**src/rtl/lsu_ctrl.sv**
```systemverilog
// Load/store request sequencer: latches one request, issues one memory strobe, returns one response.
// Latency store T+2, load T+3, fault T+1; a single request in flight, so o_req_ready is low until the response is taken.
module lsu_ctrl #(
  parameter int MEM_AW = 16
) (
  input  logic              i_clk,
  input  logic              i_reset,
  input  logic              i_req_valid,
  output logic              o_req_ready,
  input  logic              i_req_we,
  input  logic [2:0]        i_req_func3,
  input  logic [31:0]       i_req_addr,
  input  logic [31:0]       i_req_wdata,
  output logic              o_resp_valid,
  input  logic              i_resp_ready,
  output logic [31:0]       o_resp_rdata,
  output logic              o_resp_err,
  output logic [MEM_AW-1:0] o_mem_addr,
  output logic [2:0]        o_mem_func3,
  output logic [31:0]       o_mem_wdata,
  output logic [3:0]        o_mem_bmask_align,
  output logic [3:0]        o_mem_bmask_misalign,
  output logic              o_mem_wren,
  output logic              o_mem_rden,
  input  logic [31:0]       i_mem_rdata
);

  typedef enum logic [1:0] {
    IDLE  = 2'd0,
    ISSUE = 2'd1,
    WAIT  = 2'd2,
    RESP  = 2'd3
  } state_t;

  state_t     state;
  logic       req_we_q;
  logic       accept;
  logic       req_err;
  logic [7:0] mask_wide;

  assign o_req_ready = (state == IDLE);
  assign accept      = i_req_valid && (state == IDLE);

  always_comb begin
    req_err = 1'b0;
    case (i_req_func3)
      3'b011, 3'b110, 3'b111: req_err = 1'b1;
      3'b100, 3'b101:         req_err = i_req_we;
      default:                req_err = 1'b0;
    endcase
    if ((i_req_addr >> MEM_AW) != 32'd0) req_err = 1'b1;
  end

  // Shifting the size pattern across two words yields {misalign, align} directly.
  always_comb begin
    mask_wide = 8'h00;
    case (i_req_func3[1:0])
      2'b00:   mask_wide = 8'h01 << i_req_addr[1:0];
      2'b01:   mask_wide = 8'h03 << i_req_addr[1:0];
      2'b10:   mask_wide = 8'h0F << i_req_addr[1:0];
      default: mask_wide = 8'h00;
    endcase
  end

  always_ff @(posedge i_clk or negedge i_reset) begin
    if (!i_reset) begin
      state                <= IDLE;
      req_we_q             <= 1'b0;
      o_resp_valid         <= 1'b0;
      o_resp_err           <= 1'b0;
      o_resp_rdata         <= 32'd0;
      o_mem_addr           <= '0;
      o_mem_func3          <= 3'b000;
      o_mem_wdata          <= 32'd0;
      o_mem_bmask_align    <= 4'b0000;
      o_mem_bmask_misalign <= 4'b0000;
      o_mem_wren           <= 1'b0;
      o_mem_rden           <= 1'b0;
    end else begin
      case (state)
        IDLE: begin
          if (accept) begin
            req_we_q             <= i_req_we;
            o_mem_addr           <= i_req_addr[MEM_AW-1:0];
            o_mem_func3          <= i_req_func3;
            o_mem_wdata          <= i_req_wdata;
            o_mem_bmask_align    <= mask_wide[3:0];
            o_mem_bmask_misalign <= mask_wide[7:4];
            o_resp_rdata         <= 32'd0;
            if (req_err) begin
              state        <= RESP;
              o_resp_valid <= 1'b1;
              o_resp_err   <= 1'b1;
            end else begin
              state      <= ISSUE;
              o_mem_wren <= i_req_we;
              o_mem_rden <= !i_req_we;
            end
          end
        end
        ISSUE: begin
          o_mem_wren <= 1'b0;
          o_mem_rden <= 1'b0;
          if (req_we_q) begin
            state        <= RESP;
            o_resp_valid <= 1'b1;
          end else begin
            state <= WAIT;
          end
        end
        WAIT: begin
          o_resp_rdata <= i_mem_rdata;
          o_resp_valid <= 1'b1;
          state        <= RESP;
        end
        RESP: begin
          if (i_resp_ready) begin
            state        <= IDLE;
            o_resp_valid <= 1'b0;
            o_resp_err   <= 1'b0;
          end
        end
        default: state <= IDLE;
      endcase
    end
  end

endmodule

```
**config.mk**
```make
export PLATFORM = asap7
export DESIGN_NAME = lsu_ctrl
export DESIGN_NICKNAME = d
export VERILOG_FILES = /design/src/rtl/lsu_ctrl.sv
export SDC_FILE = /design/constraint.sdc
export NUM_CORES = 1
export LEC_CHECK = 0
export ABC_AREA = 1
export BUFFER_PORTS_ARGS = -buffer_cell BUFx2_ASAP7_75t_R
export CAP_MARGIN = 25
export CORE_UTILIZATION = 45
export CORNER = BC
export CTS_CLUSTER_SIZE = 14
export DETAILED_ROUTE_END_ITERATION = 12
export PLACE_DENSITY = 0.82
export SYNTH_ARGS = -nofsm -noshare
export SYNTH_HDL_FRONTEND = slang
export SYNTH_SLANG_ARGS = --single-unit
export TNS_END_PERCENT = 20
```
**constraint.sdc**
```tcl
# times in ps, capacitances in fF
create_clock -name i_clk -period 138 [get_ports i_clk]
set_input_delay 27.6 -clock i_clk [delete_from_list [all_inputs] [get_ports i_clk]]
set_output_delay 27.6 -clock i_clk [all_outputs]
set_load 1 [all_outputs]
```
== After elaboration in Yosys (flattened, before gate mapping) ==
Index checks and enable logic that the tools add are counted.

* Register bits after elaboration: 98
* Logic and storage cells: 68
* Output and inout bits: 96

* Equal/unequal tests: 15
* Mux-type cells: 22
* Reductions and logical operators: 16
* Shift-type cells: 3

{| class="wikitable"
|+ Operators by type and width
! kind !! number
|-
| case mux 32 bit (2 select lines) || 1
|-
| two-way mux 32 bit || 1
|-
| nonzero test 32 bit || 1
|-
| case mux 8 bit (3 select lines) || 1
|-
| equality test 3 bit, second input constant || 4
|-
| two-way mux 1 bit || 10
|-
| case mux 1 bit (2 select lines) || 4
|-
| case mux 2 bit (4 select lines) || 1
|-
| AND reduction 4 bit || 2
|-
| left shift 1 x 2 -> 8 bit, first input constant || 1
|-
| left shift 2 x 2 -> 8 bit, first input constant || 1
|-
| left shift 4 x 2 -> 8 bit, first input constant || 1
|-
| equality test 2 bit, second input constant || 3
|-
| two-way mux 2 bit || 3
|-
| inequality test 2 bit, second input constant || 3
|-
| AND reduction 2 bit || 3
|-
| nonzero test 2 bit || 3
|-
| equality test 2 x 1 -> 1 bit, second input constant || 2
|-
| zero test 2 bit || 2
|-
| inequality test 2 x 1 -> 1 bit, second input constant || 2
|-
| case mux 1 bit (4 select lines) || 1
|-
| equality test 3 x 2 -> 1 bit, second input constant || 1
|-
| AND reduction 3 bit || 1
|-
| OR reduction 3 bit || 1
|-
| 3 further kinds || 3
|}

== Depth between registers and ports, before layout ==
Gate-level depths: netlist of run 1.

* Depth in word-level cells: 7
* Gate-level depth with buffers: 8

== Least setup slack after synthesis of run 1 ==
No wires, ideal clock.

* Kind: register -> register
* Start: register state[1]
* End: register o_mem_wdata[10]
* Data arrival time: 139.9 ps
* Stages on the path, launching flop included: 7
* Clock period less this slack: 154.5 ps
* Setup slack: -16.5 ps
* Library setup time: 14.6 ps
* Data required time: 123.4 ps
* Cell sequence: DFFASRHQNx1 > BUFx6f > AND3x1 > BUFx3 > BUFx6f > BUFx3 > AO21x2

* Longest elaborated chain between the ends: 3

{| class="wikitable"
|+ RTL lines
! element !! RTL line !! text
|-
| start: declaration || 35 || <nowiki>state_t state;</nowiki>
|-
| start signal: assignment || 67 || <nowiki>state <= IDLE;</nowiki>
|-
| start signal: assignment || 91 || <nowiki>state <= RESP;</nowiki>
|-
| start signal: assignment || 95 || <nowiki>state <= ISSUE;</nowiki>
|-
| zero test 2 bit * || 42, 80 ||
|-
| logical AND 1 bit || 42 || <nowiki>assign accept = i_req_valid && (state == IDLE);</nowiki>
|-
| AND reduction 2 bit (no source line) * || - ||
|-
| end signal: assignment || 86 || <nowiki>o_mem_wdata <= i_req_wdata;</nowiki>
|-
| end: declaration || 20 || <nowiki>output logic [31:0] o_mem_wdata,</nowiki>
|}

Mark *: on every way between the ends. The rest lies on a longest branch, timed or not.
A chain may end at the register's enable or synchronous reset.

== Worst setup path in the final report of run 1 ==
* Start: register state[1]
* End: output port o_req_ready

* Longest elaborated chain between the ends: 1

{| class="wikitable"
|+ RTL lines
! element !! RTL line !! text
|-
| zero test 2 bit || 41 || <nowiki>assign o_req_ready = (state == IDLE);</nowiki>
|-
| end: declaration || 9 || <nowiki>output logic o_req_ready,</nowiki>
|}

Every way passes these cells.

==> impl_results.md, run 1 <==
- Final WL: 1670 um
- Comb pwr share: 53.4%
- Starting Density: 46.1%
- CTS clk-pin slew, worst paths: 19 ps
- M2 Use GR: 20.5%
- Pin count of the biggest net entering global routing: 33
- Placer Congestion: 0.577
- Vias: 5732
- Diode count: 0
- Detailed placement HPWL: 1160 um
- HP Class: input port to flop
- Crit path DAT: 138 ps
- Post-synth top flop: DFFASRHQNx1
- First-pass GRT wire length: 2620 um
- Slew Viols, Final: 0
- Setup violators final: 185
- Max Fclk: 6030 MHz
- Dpl cells: 816
- Storage cell area: 36.8 um^2
- Seq/Total Area, Yosys: 58.1%
- DRT iter0 DRCs: 163
- Cell Int Power: 3750 uW
- Share of post-route cells with drive strength above 1: 47.0%
- Hold depth: 3
- Vias in the first global route: 5640
- Vias per cell: 5.89
- Fin nets: 989
- Antenna viol nets, final: 0
- Wirelength per Cell: 1.72 um
- Clock power share: 10.4%
- Psw: 1880 uW
- Sw Share: 33.4%
- Clk Latency, worst-skew pair: 47 ps
- R2R depth: 6
- Grt M3 use: 22.2%
- Die Wd: 13.9 um
- Depth of the CTS H-tree: 3
- Setup TNS: -1539 ps
- CTS tree: done
- Busiest grt layer: M3
- Final worst-path cycle share: 120%
- Synth area leaders: DFFASRHQNx1 58%, NOR2x1 9.1%, INVx1 7.1%, AO32x1 6.6%, AO21x1 6.5%
- Slew margin rel.: 83.3%
- Status: finished with violations
- Die Y: 13.9 um
- Site Rows: 43
- Synth top area share: 58.1%
- Post-synthesis cell type count: 27
- Clock Skew: 2.75 ps
- # IOs: 200
- Worst VDD drop: 20600 uV
- Sequential power share: 36.2%
- Die Area: 192 um^2
- Hold Fails Final Rpt: 0
- Failing checks: setup timing
- Actual slew at the worst max-slew pin: 53.5 ps
- Cells after synthesis: 429
- GR Util All Layers: 10.5%
- CP Launch Type: flop
- Grt M4 use: 3.47%
- Max Cap Violations: 0
- WHS: 2.51 ps
- Synthesized area per cell: 0.148 um^2
- Non-filler cells, final: 974
- Total CTS buffers: 9
- Congestion Overflow GR: 0
- Root buf cell: BUFx4
- # DRC: 0
- Setup WS post-layout: -27.9 ps
- Core region area: 137 um^2
- Asr flop ratio synth: 100%
- Clock buffer depth: 2
- PortBufs: 198
- Cell taking the most area after synthesis: DFFASRHQNx1
- Final instance area: 100 um^2
- Crit Path Class: flop to output port
- Min Tclk post-route: 166 ps
- Unrepaired setup endpoints after global routing: true
- Dpl cell area: 85.4 um^2
- Area occupied by multi-input gates: 20.1 um^2
- Leakage power: 0.0477 uW
- CP max FO: 2
- Synth warn: 1
- CP Capture Type: output port
- Fillers: 567
- CTS sink cnt: 97
- Mapped cell area: 63.3 um^2
- Yosys reg bits: 97
- Power Density: 56200 nW/um^2
- WP data required: 110 ps
- Pre-Repair DR Iteration Count: 4
- Layout area overhead: 58.2%
- Top cells by count, synth: 103 x INVx1, 97 x DFFASRHQNx1, 66 x NOR2x1, 47 x AO21x1, 36 x AO32x1
- Top-count cell post-synth: INVx1
==> cell families after synthesis <==
family                 Yosys count  share of synthesized area (%)
other                            2                          0.138
DFF                             97                           58.1
buffers and inverters          128                           10.8
AOI/OAI and AO/OA              106                           17.2
and+or+nand+nor                 96                           13.8
==> repair_timing <==
item | 4_1_cts | 5_1_grt
hold buffers | 87 | 22
setup endpoints to repair | 177 | 192
setup buffers | 31 | 2
pin swaps | 4 | 1
gates resized for setup | 107 | 6
gates cloned | 1 | 1
hold endpoints to repair | 92 | 22
==> registers in the layout (all words and copies together), names as in the netlist <==
signal	flops
o_mem_wdata	32
o_resp_rdata	32
o_mem_addr	16
o_mem_bmask_align	4
o_mem_bmask_misalign	3
o_mem_func3	3
state	2
o_mem_rden	1
o_mem_wren	1
o_resp_err	1
o_resp_valid	1
req_we_q	1
==> metrics by stage <==
step | utilization [%] | power (uW) | worst slack [ps]
after floorplan | - | 3580 | -14.2
after global placement | 62.2 | 4380 | -9.20
after detailed placement | 62.2 | 4420 | -10.4
after CTS | 71.4 | 5550 | -29.2
after global routing | 72.9 | 5820 | -33.6
final | 72.9 | 5630 | -27.9
==> final cells by class <==
| cell class | instances | share of cell area, % |
|---|---|---|
| clock buffers | 12 | 1.40 |
| clock inverters | 2 | 0.160 |
| inverters | 104 | 4.60 |
| multi-input cells | 202 | 20.0 |
| flip-flops and latches | 97 | 36.7 |
| well taps | 86 | 2.50 |
| tie cells | 98 | 4.28 |
| repair buffers | 373 | 30.3 |
==> layout by cell type (no fill, tap or decap), drive strengths merged <==
cell type  instances
BUF              385
INV              106
DFFASRHQN         97
TIEHI             97
NOR2              66
AO21              57
AO32              36
NAND2             14
AND3               6
AOI21              5
AND2               5
OAI21              3
OA21               2
OR2                2
AO22               2
OR3                1
NAND3              1
NOR3               1
AOI211             1
TIELO              1
==> routing by layer <==
metal	routed length, um	part of all wire [%]	vias up
M1	-	-	2162
M3	851	51	498
M2	491	29	2942
M4	203	12	128
M5	126	7.5	2
M6	0	0	0
M7	0	0	-
==> worst paths after layout <==
| check | from | end | slack, ps |
|---|---|---|---|
| setup / recovery | state[1]$_DFFE_PN0P_ | o_req_ready | -28 |
| hold / removal | i_req_wdata[18] | o_mem_wdata[18]$_DFFE_PN0P_ | 3 |
| setup reg to reg | state[0]$_DFFE_PN0P_ | o_resp_rdata[29]$_DFFE_PN0P_ | -27 |
| hold reg to reg | o_resp_rdata[17]$_DFFE_PN0P_ | o_resp_rdata[17]$_DFFE_PN0P_ | 46 |
| max in group asynchronous | i_reset | o_mem_wdata[13]$_DFFE_PN0P_ | 99 |
| min in group asynchronous | i_reset | o_resp_rdata[16]$_DFFE_PN0P_ | 12 |
==> critical path, cell delays in order (launching register included) <==
cell and delay, ps:
DFFASRHQNx1 46, BUFx3 18, AND2x4 14, BUFx6f 12
==> power groups by stage <==
| stage | clock [uW] | sequential, uW | combinational, uW |
|---|---|---|---|
| 2_1_floorplan | 0 | 2050 | 1530 |
| 3_3_place_gp | 0 | 2080 | 2300 |
| 3_5_place_dp | 0 | 2090 | 2330 |
| 4_1_cts | 594 | 2030 | 2920 |
| 5_1_grt | 627 | 2060 | 3130 |
| 6_report | 587 | 2040 | 3010 |
No activity file was read; power rests on OpenSTA's default activity.
==> run 2, diff against run 1 <==
- BUFFER_PORTS_ARGS: -buffer_cell BUFx2_ASAP7_75t_R -> unset
- CORE_UTILIZATION: 45 -> 55
- DONT_BUFFER_PORTS: unset -> 1
- GPL_ROUTABILITY_DRIVEN: unset -> 0
- PLACE_DENSITY: 0.82 -> 0.8
- TNS_END_PERCENT: 20 -> unset
==> run 2 against run 1 <==
  * The run still ends with setup timing unresolved
  * Wire length increased by 21%
  * Count of clock-buffer cells in the layout grew 2
  * Via count increased by 0.19%
  * First-iteration DRC count shrank 29%
  * Flip-flop and latch count did not move
  * Largest cell class unchanged
==> impl_results.md, run 2 (synthesis results as in run 1) <==
- Share of post-route cells with drive strength above 1: 46.7% (-0.25 points)
- Slew margin rel.: 65.7% (-18 points)
- Design Power: 5700 uW (+1.2%)
- Clock power share: 11.5% (+1.1 points)
- Wirelength per Cell: 2.34 um (+36%)
- CP max FO: 8 (+6)
- CTS clk-pin slew, worst paths: 22 ps (+3 ps)
- Setup WS post-layout: -33.0 ps (-5.14 ps)
- Critical Path, Cell by Cell: BUFx6f -> BUFx3 -> AO21x2 -> BUFx3 -> BUFx4f -> AO32x1
- Sw Share: 36.4% (+3.0 points)
- Non-filler cells, final: 868 (-11%)
- Vias: 5743 (+0.19%)
- CP Capture Type: flop
- Status: finished with violations
- Worst VDD drop: 30000 uV (+46%)
- Antenna viol nets, final: 0 (unchanged)
- Max Fclk: 5850 MHz (-3.0%)
- Core region area: 113 um^2 (-18%)
- Die Area: 162 um^2 (-16%)
- Depth of the CTS H-tree: 3 (unchanged)
- Slew Viols, Final: 0 (unchanged)
- Vias per cell: 6.62 (+12%)
- CP Launch Type: flop
- Leakage power: 0.0501 uW (+5.2%)
- Crit-path most repeated cell: BUFx3
- Max Cap Violations: 0 (unchanged)
- Crit Path Class: flop to flop
- Actual slew at the worst max-slew pin: 110 ps (+56.2 ps)
- DRT iter0 DRCs: 116 (-29%)
- Clk Latency, worst-skew pair: 47 ps (about the same)
- CTS tree: done
- Area occupied by multi-input gates: 23.1 um^2 (+15%)
- Most common cell after layout, fill and taps aside: BUFx2
- Total CTS buffers: 9 (unchanged)
- WP data required: 172 ps (+62 ps)
- CP max stage delay: 48 ps (+2 ps)
- Comb pwr share: 52.4% (-1.0 points)
- Congestion Overflow GR: 0 (unchanged)
- Psw: 2070 uW (+10%)
- GR Util All Layers: 12.2% (+1.7 points)
- First-pass GRT wire length: 2520 um (-3.6%)
- Min Tclk post-route: 171 ps (+5.14 ps)
- Sequential power share: 36.2% (about the same)
- Power Density: 58200 nW/um^2 (+3.5%)
- CTS sink cnt: 97 (unchanged)
- Storage cell area: 36.8 um^2 (unchanged)
- Commonest non-fill, non-tap cells in the layout: 183 x BUFx2, 102 x INVx1, 97 x DFFASRHQNx1, 97 x TIEHIx1, 56 x BUFx3
- # IOs: 200 (unchanged)
- Die Y: 12.7 um (-8.2%)
- PortBufs: 0 (-100%)
- HP Class: input port to flop
- Final WL: 2030 um (+21%)
- Root buf cell: BUFx4
- Pin count of the biggest net entering global routing: 86 (+160%)
- Final worst-path cycle share: 124% (+3.7 points)
- Unrepaired setup endpoints after global routing: true
- CP max-delay cell: DFFASRHQNx1
- Pre-Repair DR Iteration Count: 4 (unchanged)
- Fin nets: 890 (-10%)
- Crit path DAT: 205 ps (+67 ps)
- Hold Fails Final Rpt: 0 (unchanged)
- Setup violators final: 107 (-42%)
- Clock Skew: 2.89 ps (+0.143 ps)
- Site Rows: 39 (-9.3%)
- Starting Density: 56.2% (+10 points)
- Die Wd: 12.7 um (-8.2%)
- Vias in the first global route: 4878 (-14%)
- Dpl cells: 604 (-26%)
- # DRC: 0 (unchanged)
- Fillers: 317 (-44%)
- Largest registers: o_mem_wdata (32), o_resp_rdata (32), o_mem_addr (16)
- Cell Int Power: 3630 uW (-3.4%)
- Clock buffer depth: 2 (unchanged)
- Diode count: 0 (unchanged)
- Layout area overhead: 54.7%
- Failing checks: setup timing
- Detailed placement HPWL: 956 um (-17%)
[run 2: layout make-up]
class | count | share of cell area [%]
sequential | 97 | 37.6
timing repair buffer | 273 | 25.5
multi-input combinational | 202 | 23.6
inverter | 104 | 4.75
tie | 98 | 4.38
tap | 78 | 2.32
clock buffer | 14 | 1.74
timing repair inverter | 1 | 0.104
clock inverter | 1 | 0.0894
[run 2: path summary, 6_finish.rpt]
kind | start | endpoint | slack, ps | cells after the start
worst max register to register | state[1]$_DFFE_PN0P_ | o_resp_rdata[10]$_DFFE_PN0P_ | -33 | 6
min in group asynchronous | i_reset | o_mem_wdata[20]$_DFFE_PN0P_ | 6 | 3
worst max-delay path | state[1]$_DFFE_PN0P_ | o_resp_rdata[10]$_DFFE_PN0P_ | -33 | 6
worst min-delay path | i_req_wdata[22] | o_mem_wdata[22]$_DFFE_PN0P_ | 1 | 3
max in group asynchronous | i_reset | o_mem_wdata[27]$_DFFE_PN0P_ | 71 | 4
worst min register to register | o_resp_rdata[13]$_DFFE_PN0P_ | o_resp_rdata[13]$_DFFE_PN0P_ | 49 | 2
[run 2: metrics by stage]
stage / cell area [um^2] / TNS (ps) / setup slack [ps] / utilization, % / hold slack, ps
floorplan: 67.8 / -915 / -14.2 / - / 10.7
global placement: 70.6 / -207 / -10.1 / 62.7 / 15.0
detailed placement: 70.6 / -326 / -12.1 / 62.7 / 14.2
CTS: 89.2 / -1877 / -29.4 / 79.2 / -8.30
global route: 97.9 / -2583 / -35.5 / 86.9 / -0.305
finish: 97.9 / -2239 / -33.0 / 86.9 / 1.13
[run 2: worst max-delay path: cells and delay by family (launching register included)]
kind / cells / cell delay, ps
buf+inv: 4 / 63
compound gates: 2 / 44
flops: 1 / 48
[run 2: per-layer routing]
metal / up-vias / wire (um) / global-route usage [%] / share of wire, %
M7: - / 0 / 0 / 0
M6: 0 / 0 / 0 / 0
M5: 2 / 158 / 5.62 / 7.8
M4: 162 / 268 / 4.61 / 13
M3: 682 / 1090 / 26.2 / 53
M2: 2932 / 516 / 23.7 / 25
M1: 1965 / - / - / -
[run 2: power groups by stage]
| stage | clock, uW | sequential (uW) | combinational (uW) |
|---|---|---|---|
| final | 654 | 2060 | 2980 |
| after global routing | 683 | 2080 | 3080 |
| after CTS | 647 | 2140 | 2310 |
| after detailed placement | 0 | 2090 | 1740 |
| after global placement | 0 | 2080 | 1720 |
| after floorplan | 0 | 2050 | 1550 |
[run 2: what timing repair did]
item | in CTS | in global routing
endpoints found under the hold margin | 191 | 56
hold buffers | 129 | 53
setup endpoints to repair | 94 | 150
pin swaps | 4 | 10
gates cloned | 14 | 0
setup buffers | 8 | 45
==> run 3, diff against run 2 <==
- SKIP_LAST_GASP: unset -> 1
==> run 3 against run 2 <==
  * The run still ends with setup timing unresolved
  * Sequential share of layout area unchanged
  * Non-clock buffer count is the same
  * Clock power about the same
  * Global-route usage unchanged
  * Critical path type unchanged
  * Largest power group unchanged
==> impl_results.md, run 3 (synthesis results as in run 1) <==
- Sw Share: 36.4% (about the same)
- Crit Path Class: flop to flop
- Unrepaired setup endpoints after global routing: true
- Largest registers: o_mem_wdata (32), o_resp_rdata (32), o_mem_addr (16)
- Wirelength per Cell: 2.34 um (about the same)
- Power Density: 58200 nW/um^2 (about the same)
- Min Tclk post-route: 171 ps (+0.226 ps)
- Max Fclk: 5840 MHz (-0.13%)
- GR Util All Layers: 12.2% (unchanged)
- Final WL: 2030 um (about the same)
- Total CTS buffers: 9 (unchanged)
- Worst VDD drop: 29900 uV (-0.14%)
- Sequential power share: 36.1% (about the same)
- CTS clk-pin slew, worst paths: 22 ps (about the same)
- Depth of the CTS H-tree: 3 (unchanged)
- HP Class: input port to flop
- CTS tree: done
- Vias: 5705 (-0.66%)
- Pre-Repair DR Iteration Count: 4 (unchanged)
- Root buf cell: BUFx4
- # DRC: 0 (unchanged)
- Dpl cells: 604 (unchanged)
- Die Wd: 12.7 um (unchanged)
- Cell Int Power: 3630 uW (about the same)
- Leakage power: 0.0501 uW (about the same)
- Most common cell after layout, fill and taps aside: BUFx2
- CTS sink cnt: 97 (unchanged)
- Slew margin rel.: 65.9% (+0.20 points)
- Clock buffer depth: 2 (unchanged)
- Setup violators final: 107 (unchanged)
- CP Launch Type: flop
- Psw: 2070 uW (about the same)
- First-pass GRT wire length: 2520 um (unchanged)
- Diode count: 0 (unchanged)
- Setup WS post-layout: -33.2 ps (-0.226 ps)
- Slew Viols, Final: 0 (unchanged)
- Max Cap Violations: 0 (unchanged)
- Pin count of the biggest net entering global routing: 86 (unchanged)
- DRT iter0 DRCs: 97 (-16%)
- Congestion Overflow GR: 0 (unchanged)
- Hold Fails Final Rpt: 0 (unchanged)
- Final worst-path cycle share: 124% (+0.16 points)
- Crit path DAT: 205 ps (about the same)
- Die Y: 12.7 um (unchanged)
- CP max FO: 8 (unchanged)
- PortBufs: 0 (unchanged)
- Die Area: 162 um^2 (unchanged)
- Vias in the first global route: 4878 (unchanged)
- Status: finished with violations
- Starting Density: 56.2% (unchanged)
- Core region area: 113 um^2 (unchanged)
- Vias per cell: 6.57 (-0.66%)
- Fillers: 317 (unchanged)
- Failing checks: setup timing
- Detailed placement HPWL: 956 um (unchanged)
- Fin util: 86.9% (unchanged)
- Non-filler cells, final: 868 (unchanged)
- Commonest non-fill, non-tap cells in the layout: 183 x BUFx2, 102 x INVx1, 97 x DFFASRHQNx1, 97 x TIEHIx1, 56 x BUFx3
- Layout area overhead: 54.7% (unchanged)
- Clock Skew: 2.63 ps (-0.264 ps)
- Clock power share: 11.5% (about the same)
- Site Rows: 39 (unchanged)
- Clk Latency, worst-skew pair: 47 ps (about the same)
- # IOs: 200 (unchanged)
- Antenna viol nets, final: 0 (unchanged)
- CP Capture Type: flop
- Share of post-route cells with drive strength above 1: 46.7% (unchanged)
- Actual slew at the worst max-slew pin: 109 ps (-0.639 ps)
- Comb pwr share: 52.4% (about the same)
- Fin nets: 890 (unchanged)
- WP data required: 172 ps (about the same)
==> run 3: cell counts in the layout (fill, tap and decap cells not counted) <==
No cell type changed its count.
==> run 3: power by group through the flow <==
stage	Sequential, uW	Combinational, uW	Clock (uW)
detailed placement	2090	1740	0
finish	2060	2990	653
floorplan	2050	1550	0
CTS	2140	2310	647
global route	2080	3080	683
global placement	2080	1720	0
==> run 3: cell type report <==
class	instances	area, um^2	share of cell area (%)
sequential	97	36.8	37.6
timing repair buffer	273	24.9	25.5
multi-input combinational	202	23.1	23.6
inverter	104	4.65	4.75
tie	98	4.29	4.38
tap	78	2.27	2.32
clock buffer	14	1.71	1.74
timing repair inverter	1	0.102	0.104
clock inverter	1	0.0875	0.0894
==> run 3: timing repair <==
item | in CTS | in global routing
hold endpoints to repair | 191 | 56
gates cloned | 14 | 0
endpoints found under the setup margin | 94 | 150
pin swaps | 4 | 6
hold buffers | 129 | 53
setup buffers | 8 | 45
==> run 3: per-layer routing <==
| metal | wire (um) | vias to the layer above | global-route usage, % |
|---|---|---|---|
| M4 | 288 | 163 | 4.61 |
| M2 | 501 | 2891 | 23.7 |
| M1 | - | 1965 | - |
| M5 | 159 | 2 | 5.62 |
| M7 | 0 | - | 0 |
| M6 | 0 | 0 | 0 |
| M3 | 1080 | 684 | 26.2 |
==> run 3: stage by stage <==
step | TNS [ps] | total power (uW) | hold WS [ps] | setup WS, ps | area (um^2)
global route | -2584 | 5840 | -0.305 | -35.5 | 97.9
finish | -2237 | 5700 | 1.03 | -33.2 | 97.9
floorplan | -915 | 3600 | 10.7 | -14.2 | 67.8
global placement | -207 | 3800 | 15.0 | -10.1 | 70.6
detailed placement | -326 | 3830 | 14.2 | -12.1 | 70.6
CTS | -1877 | 5100 | -8.30 | -29.4 | 89.2
==> run 3: path summary, 6_finish.rpt <==
kind,from,to,slack [ps],cells after the start
setup / recovery,state[1]$_DFFE_PN0P_,o_resp_rdata[10]$_DFFE_PN0P_,-33,6
hold / removal,i_req_wdata[22],o_mem_wdata[22]$_DFFE_PN0P_,1,3
setup reg to reg,state[1]$_DFFE_PN0P_,o_resp_rdata[10]$_DFFE_PN0P_,-33,6
hold reg to reg,o_resp_rdata[13]$_DFFE_PN0P_,o_resp_rdata[13]$_DFFE_PN0P_,49,2
max in group asynchronous,i_reset,o_mem_wdata[27]$_DFFE_PN0P_,71,4
min in group asynchronous,i_reset,o_mem_wdata[20]$_DFFE_PN0P_,6,3
==> run 3: critical path: stages (launching register included) <==
cell and delay, ps:
DFFASRHQNx1 48, BUFx6f 16, BUFx3 17, AO21x2 24, BUFx3 16, BUFx4f 15, AO32x1 20
